$ cat src/rtl/coloring_pkg.sv
// Shared types, constants and the coloring reject rule used by the arbiter.
package coloring_pkg;

  localparam int unsigned COLOR_W = 2;
  localparam int unsigned CNT_W   = 2;

  typedef logic [COLOR_W-1:0] color_t;
  typedef logic [CNT_W-1:0]   cnt_t;

  localparam color_t COLOR_0   = 2'd0;
  localparam color_t COLOR_1   = 2'd1;
  localparam color_t COLOR_2   = 2'd2;
  localparam color_t COLOR_3   = 2'd3;
  localparam cnt_t   HIST_FULL = 2'd2;

  // Third identical color in a row, or colors 0 and 1 adjacent.
  function automatic logic color_reject(input color_t last1, input color_t last2,
                                        input cnt_t cnt, input color_t c);
    logic r1;
    logic r2;
    r1 = (cnt == HIST_FULL) && (last2 == last1) && (last1 == c);
    r2 = (cnt != '0) &&
         (((last1 == COLOR_0) && (c == COLOR_1)) || ((last1 == COLOR_1) && (c == COLOR_0)));
    return r1 || r2;
  endfunction

endpackage

$ cat src/rtl/coloring_arbiter_if.sv
// Requester/verdict bundle between color producers and the shared checker.
interface coloring_arbiter_if #(
  parameter int unsigned N_REQ = 4,
  parameter int unsigned IDW   = $clog2(N_REQ)
);
  logic [N_REQ-1:0]   req_valid;
  logic [2*N_REQ-1:0] req_color;
  logic [N_REQ-1:0]   req_ready;
  logic [N_REQ-1:0]   clr;
  logic               resp_valid;
  logic [IDW-1:0]     resp_id;
  logic               resp_ok;
  logic [N_REQ-1:0]   check;

  modport master (
    output req_valid, req_color, clr,
    input  req_ready, resp_valid, resp_id, resp_ok, check
  );

  modport slave (
    input  req_valid, req_color, clr,
    output req_ready, resp_valid, resp_id, resp_ok, check
  );
endinterface

$ cat src/rtl/coloring_hist.sv
// Accepted-color history and sticky violation flag for one requester.
module coloring_hist
  import coloring_pkg::*;
(
  input  logic   clk,
  input  logic   rst_n,
  input  logic   clr_i,
  input  logic   upd_i,
  input  logic   ok_i,
  input  color_t color_i,
  output color_t last1_o,
  output color_t last2_o,
  output cnt_t   cnt_o,
  output logic   check_o
);

  color_t last1_q, last1_d;
  color_t last2_q, last2_d;
  cnt_t   cnt_q,   cnt_d;
  logic   check_q, check_d;

  always_comb begin
    last1_d = last1_q;
    last2_d = last2_q;
    cnt_d   = cnt_q;
    check_d = check_q;
    if (clr_i) begin
      last1_d = '0;
      last2_d = '0;
      cnt_d   = '0;
      check_d = 1'b0;
    end else if (upd_i) begin
      if (ok_i) begin
        last2_d = last1_q;
        last1_d = color_i;
        cnt_d   = (cnt_q == HIST_FULL) ? cnt_q : cnt_q + CNT_W'(1);
        check_d = 1'b0;
      end else begin
        check_d = 1'b1;
      end
    end
  end

  always_ff @(posedge clk or negedge rst_n) begin
    if (!rst_n) begin
      last1_q <= '0;
      last2_q <= '0;
      cnt_q   <= '0;
      check_q <= 1'b0;
    end else begin
      last1_q <= last1_d;
      last2_q <= last2_d;
      cnt_q   <= cnt_d;
      check_q <= check_d;
    end
  end

  assign last1_o = last1_q;
  assign last2_o = last2_q;
  assign cnt_o   = cnt_q;
  assign check_o = check_q;

endmodule

$ cat src/rtl/coloring_arbiter.sv
// Round-robin sharing of one coloring-rule checker among N_REQ color streams.
module coloring_arbiter
  import coloring_pkg::*;
#(
  parameter int unsigned N_REQ = 4,
  parameter int unsigned IDW   = $clog2(N_REQ)
) (
  input  logic             clk,
  input  logic             rst_n,
  coloring_arbiter_if.slave bus
);

  color_t           col   [N_REQ];
  color_t           h_l1  [N_REQ];
  color_t           h_l2  [N_REQ];
  cnt_t             h_cnt [N_REQ];
  logic [N_REQ-1:0] h_chk;

  logic             gnt_any_c;
  logic [IDW-1:0]   gnt_id_c;
  logic [N_REQ-1:0] gnt_c;
  logic             rej_c;

  logic [IDW-1:0]   ptr_q, ptr_d;
  logic             resp_valid_q, resp_valid_d;
  logic [IDW-1:0]   resp_id_q, resp_id_d;
  logic             resp_ok_q, resp_ok_d;

  for (genvar i = 0; i < N_REQ; i++) begin : g_req
    assign col[i] = bus.req_color[2*i +: 2];

    coloring_hist u_hist (
      .clk     (clk),
      .rst_n   (rst_n),
      .clr_i   (bus.clr[i]),
      .upd_i   (gnt_c[i]),
      .ok_i    (!rej_c),
      .color_i (col[i]),
      .last1_o (h_l1[i]),
      .last2_o (h_l2[i]),
      .cnt_o   (h_cnt[i]),
      .check_o (h_chk[i])
    );
  end

  // Scan upward from ptr with wrap; a requester under clear is skipped.
  always_comb begin
    logic [IDW:0]   sum;
    logic [IDW-1:0] idx;
    gnt_any_c = 1'b0;
    gnt_id_c  = '0;
    sum       = '0;
    idx       = '0;
    for (int unsigned k = 0; k < N_REQ; k++) begin
      sum = {1'b0, ptr_q} + (IDW+1)'(k);
      if (sum >= (IDW+1)'(N_REQ)) sum = sum - (IDW+1)'(N_REQ);
      idx = IDW'(sum);
      if (!gnt_any_c && bus.req_valid[idx] && !bus.clr[idx]) begin
        gnt_any_c = 1'b1;
        gnt_id_c  = idx;
      end
    end
    if (!rst_n) gnt_any_c = 1'b0;
  end

  assign gnt_c = gnt_any_c ? (N_REQ'(1) << gnt_id_c) : '0;
  assign rej_c = color_reject(h_l1[gnt_id_c], h_l2[gnt_id_c], h_cnt[gnt_id_c], col[gnt_id_c]);

  always_comb begin
    ptr_d        = ptr_q;
    resp_valid_d = gnt_any_c;
    resp_id_d    = resp_id_q;
    resp_ok_d    = resp_ok_q;
    if (gnt_any_c) begin
      ptr_d     = (gnt_id_c == IDW'(N_REQ-1)) ? '0 : gnt_id_c + IDW'(1);
      resp_id_d = gnt_id_c;
      resp_ok_d = !rej_c;
    end
  end

  always_ff @(posedge clk or negedge rst_n) begin
    if (!rst_n) begin
      ptr_q        <= '0;
      resp_valid_q <= 1'b0;
      resp_id_q    <= '0;
      resp_ok_q    <= 1'b0;
    end else begin
      ptr_q        <= ptr_d;
      resp_valid_q <= resp_valid_d;
      resp_id_q    <= resp_id_d;
      resp_ok_q    <= resp_ok_d;
    end
  end

  assign bus.req_ready  = gnt_c;
  assign bus.resp_valid = resp_valid_q;
  assign bus.resp_id    = resp_id_q;
  assign bus.resp_ok    = resp_ok_q;
  assign bus.check      = h_chk;

endmodule

$ cat src/flat_wrapper.sv
// flat-port wrapper written by rule: the top's interface ports become plain ports
module coloring_arbiter_flat import coloring_pkg::*;
#(
  parameter int unsigned N_REQ = 4,
  parameter int unsigned IDW   = $clog2(N_REQ)
)
  (clk, rst_n, bus_req_valid, bus_req_color, bus_clr, bus_req_ready, bus_resp_valid, bus_resp_id, bus_resp_ok, bus_check);
  coloring_arbiter_if #(.N_REQ(N_REQ), .IDW(IDW)) bus_i ();
  input  logic clk;
  input  logic rst_n;
  input wire logic [$bits(bus_i.req_valid)-1:0] bus_req_valid;
  input wire logic [$bits(bus_i.req_color)-1:0] bus_req_color;
  input wire logic [$bits(bus_i.clr)-1:0] bus_clr;
  output wire logic [$bits(bus_i.req_ready)-1:0] bus_req_ready;
  output wire logic [$bits(bus_i.resp_valid)-1:0] bus_resp_valid;
  output wire logic [$bits(bus_i.resp_id)-1:0] bus_resp_id;
  output wire logic [$bits(bus_i.resp_ok)-1:0] bus_resp_ok;
  output wire logic [$bits(bus_i.check)-1:0] bus_check;
  assign bus_i.req_valid = bus_req_valid;
  assign bus_i.req_color = bus_req_color;
  assign bus_i.clr = bus_clr;
  assign bus_req_ready = bus_i.req_ready;
  assign bus_resp_valid = bus_i.resp_valid;
  assign bus_resp_id = bus_i.resp_id;
  assign bus_resp_ok = bus_i.resp_ok;
  assign bus_check = bus_i.check;
  coloring_arbiter #(.N_REQ(N_REQ), .IDW(IDW)) u_core (.clk(clk), .rst_n(rst_n), .bus(bus_i));
endmodule
$ cat config.mk
export PLATFORM = ihp-sg13g2
export DESIGN_NAME = coloring_arbiter_flat
export DESIGN_NICKNAME = d
export VERILOG_FILES = /design/src/rtl/coloring_pkg.sv /design/src/rtl/coloring_arbiter_if.sv /design/src/rtl/coloring_hist.sv /design/src/rtl/coloring_arbiter.sv /design/src/flat_wrapper.sv
export SDC_FILE = /design/constraint.sdc
export NUM_CORES = 1
export LEC_CHECK = 0
export BUFFER_PORTS_ARGS = -buffer_cell sg13g2_buf_2
export CAP_MARGIN = 30
export CORE_MARGIN = 20
export CORE_UTILIZATION = 57
export DETAILED_ROUTE_END_ITERATION = 6
export PLACE_DENSITY = 0.84
export SETUP_SLACK_MARGIN = 0.5
export SLEW_MARGIN = 10
export SYNTH_ARGS = -nofsm -noshare
export SYNTH_HDL_FRONTEND = slang
export SYNTH_HIERARCHICAL = 1
export SYNTH_SLANG_ARGS = --single-unit
$ cat constraint.sdc
create_clock -name clk -period 2.66 [get_ports clk]
set_clock_uncertainty 0.05 [all_clocks]
set_input_delay 0.133 -clock clk [delete_from_list [all_inputs] [get_ports clk]]
set_output_delay 0.133 -clock clk [all_outputs]
set_load 0.05 [all_outputs]
==> key figures <==
Cells and area
  – Fillers: 264
  – Layout area overhead: 18.18%
  – Ant diodes: 0
  – Fin area: 4104 sq um
  – Final nets: 292
  – Ratio of cells with drive above 1 in the final layout: 20.50%
  – Most common cell after layout, fill and taps aside: buf_2
  – Final Core Density: 73.49%
  – Commonest non-fill, non-tap cells in the layout: 35 x buf_2, 34 x dfrbpq_1, 25 x a21oi_1

Placed design
  – DP HPWL: 5162 um
  – # port buffers: 29
  – Area after DPL: 3819 sq um
  – Placer Congestion: 0.4992

Critical path
  – Family with the most delay on the worst path: compound AO/OA/AOI/OAI gates
  – Critical Path RT: 2.71 ns
  – Crit-path slowest cell: a221oi_1
  – CP Data Arrival Time: 2.12 ns
  – Bufs and invs on worst path: 4
  – Critical Path End Type: register
  – Crit path max fanout: 8
  – Worst-path cell chain: nand3b_1 -> o21ai_1 -> a221oi_1 -> buf_2 -> buf_1 -> mux4_1 -> nand3_1 -> a22oi_1 -> a21oi_2 -> buf_4 -> buf_1 -> nand3_1 -> xor2_1 -> nor2_1
  – Crit-path max cell delay: 0.23 ns
  – Crit start category: register
  – Kind of critical path: register to register

Drt
  – Detailed-route wire length per cell: 25.31 um
  – DRC viols: 0
  – WL Metal3: 3147 um
  – Via count: 1,842
  – Total Wirelength: 7035 um
  – Routed Antenna Nets: 0
  – Pre-Repair DR Iteration Count: 4
  – Metal2 wire length: 3442 um
  – Metal4 wire len: 427 um
  – DR iter-0 viols: 109
  – Via/cell ratio: 6.626

Outcome
  – Status: finished, final reports clean

Die
  – TAP cells: 0
  – Die width: 118.1 um
  – Die Ht: 118.1 um
  – Core Region: 5585 sq um
  – Ports: 30
  – Initial Utilization: 62.18%
  – Site row count: 19
  – DIE AREA: 13,940 sq um

Clock tree
  – Clk pin slew, worst setup/hold paths: 0.04 ns
  – Clk sinks: 34
  – CTS H-tree depth: 3
  – Clock Latency Late Sink: 0.22 ns
  – CTS tree: built
  – TritonCTS Buffers: 9
  – CTS Root Cell: buf_4
  – Clock Tree Buf Depth: 2

Power
  – Worst VDD drop: 0.004224 V
  – Static Leakage: 113.8 nW
  – P per Cell Area: 296.1 nW/um^2
  – Post-layout power: 1.215 mW

Timing
  – Hold Fails Final Rpt: 0
  – Final Max Slew Viols: 0
  – Final min period: 2.076 ns
  – RSZ-0062 raised after global routing: false
  – Max-fanout violation count: 0
  – Highest Clock Rate: 0.4816 GHz
  – Setup tns final: 0 ns
  – Worst slew pin tran: 0.4288 ns
  – Worst slew margin: 82.90%
  – Period utilization: 78.05%
  – Final setup viols: 0

GRT
  – Vias in the first global route: 1,793
  – Global-route wire length before repair: 11,080 um
  – Antenna violations before repair: 0
  – Largest net degree at the start of global routing: 9
  – Total gr overflow: 0
  – GRT Resource Usage Total: 7.244%

Synth
  – Syn_nets: 226
  – Mean cell area of the mapped netlist: 16.70 sq um
  – Cells after synthesis: 208
  – Synth unique cells: 27
  – Register area share after synthesis: 47.96%
  – YS warnings: 8
  – Synthesized cell area: 3473 sq um
  – #FFs+latches synth: 34

Hold path
  – HP Class: input pin to register

Run
  – Max_cap viols: 0
==> synthesized netlist by cell type (all sizes together) <==
cell type	number	share of area, %
dfrbpq	34	48
a21oi	30	8.6
nand2	27	6.1
nand3	24	6.3
nor2	14	2.9
nand2b	12	3.1
nor4	8	2.5
inv	6	0.94
nor2b	6	1.8
nor3	5	1.3
or3	5	1.8
xor2	5	2.1
buf	4	1.5
mux2	4	2.1
mux4	4	4.4
o21ai	4	1.0
xnor2	4	1.7
and2	3	0.78
nand3b	3	1.1
a22oi	2	0.62
nand4	2	0.63
a21o	1	0.37
a221oi	1	0.42
==> cell type report <==
type	count	area, sq um	share of cell area [%]
inverters	6	32.66	0.7958
clock buffers	9	130.6	3.183
multi-input cells	164	1735	42.26
flip-flops and latches	34	1666	40.58
repair buffers	59	508.0	12.38
clock inverters	6	32.66	0.7958
==> metal layers <==
layer	global-route usage, %	share of wire [%]
Metal5	0	0.23
Metal4	0.1706	6.1
Metal3	11.30	45
Metal2	18.43	49
==> logic make-up after synthesis <==
logic type / count (synthesis) / share of synthesized area, %
and+or+nand+nor: 109 / 28.32
xor gates and xnor gates: 9 / 3.762
AOI/OAI and AO/OA: 38 / 11.07
muxes: 8 / 6.479
DFF: 34 / 47.96
buffers and inverters: 10 / 2.403
==> through the flow <==
step | hold WS [ns] | cells | setup WS, ns
after floorplan | 0.1329 | 208 | 0.6267
after global placement | 0.2187 | 251 | 0.3620
after detailed placement | 0.2340 | 251 | 0.2644
after CTS | 0.02894 | 274 | 0.5433
after global routing | 0.02805 | 278 | 0.4856
final | 0.04269 | 278 | 0.5838
==> state kept, by name, indices dropped and copies added, names as in the netlist <==
signal and flops:
u_core/g_req.u_hist/cnt_o 8, u_core/g_req.u_hist/last1_o 8, u_core/g_req.u_hist/last2_o 8, u_core/g_req.u_hist/check_o 4, u_core/bus.resp_id 2, u_core/ptr_q 2, u_core/bus.resp_ok 1, u_core/bus.resp_valid 1
==> worst reg2reg max path: cells and delay by family (launching register included) <==
kind,cells,stage delay [ns]
AO/OA/AOI/OAI,4,0.52
buffers and inverters,4,0.49
AND/OR/NAND/NOR,4,0.30
multiplexers,1,0.23
flip-flops,1,0.22
XOR/XNOR,1,0.13
==> what timing repair did <==
action	4_1_cts	5_1_grt
hold buffers	1	0
endpoints found under the hold margin	1	0
resized for setup	0	3
setup endpoints to repair	27	19
pin swaps	2	2
setup buffers	7	4
==> worst paths after layout <==
path	start	endpoint	slack [ns]	cells after the start
min reg2reg	u_core/g_req[1].u_hist/check_o$_DFFE_PN0P_	u_core/g_req[1].u_hist/check_o$_DFFE_PN0P_	0.25	2
min	bus_clr[3]	u_core/g_req[3].u_hist/cnt_o[0]$_DFFE_PN0P_	0.04	2
max reg2reg	u_core/ptr_q[1]$_DFFE_PN0P_	u_core/g_req[1].u_hist/cnt_o[1]$_DFFE_PN0P_	0.58	14
max in group asynchronous	rst_n	u_core/g_req[2].u_hist/last1_o[1]$_DFFE_PN0P_	1.90	3
max	u_core/ptr_q[1]$_DFFE_PN0P_	u_core/g_req[1].u_hist/cnt_o[1]$_DFFE_PN0P_	0.58	14
min in group asynchronous	rst_n	u_core/g_req[0].u_hist/check_o$_DFFE_PN0P_	0.09	1
==> power by group <==
part,internal [mW],switching [mW],total (mW)
Sequential,0.728,0.0166,0.744
Clock,0.130,0.121,0.252
Combinational,0.0941,0.125,0.219
(Power assumes the default switching activity.)
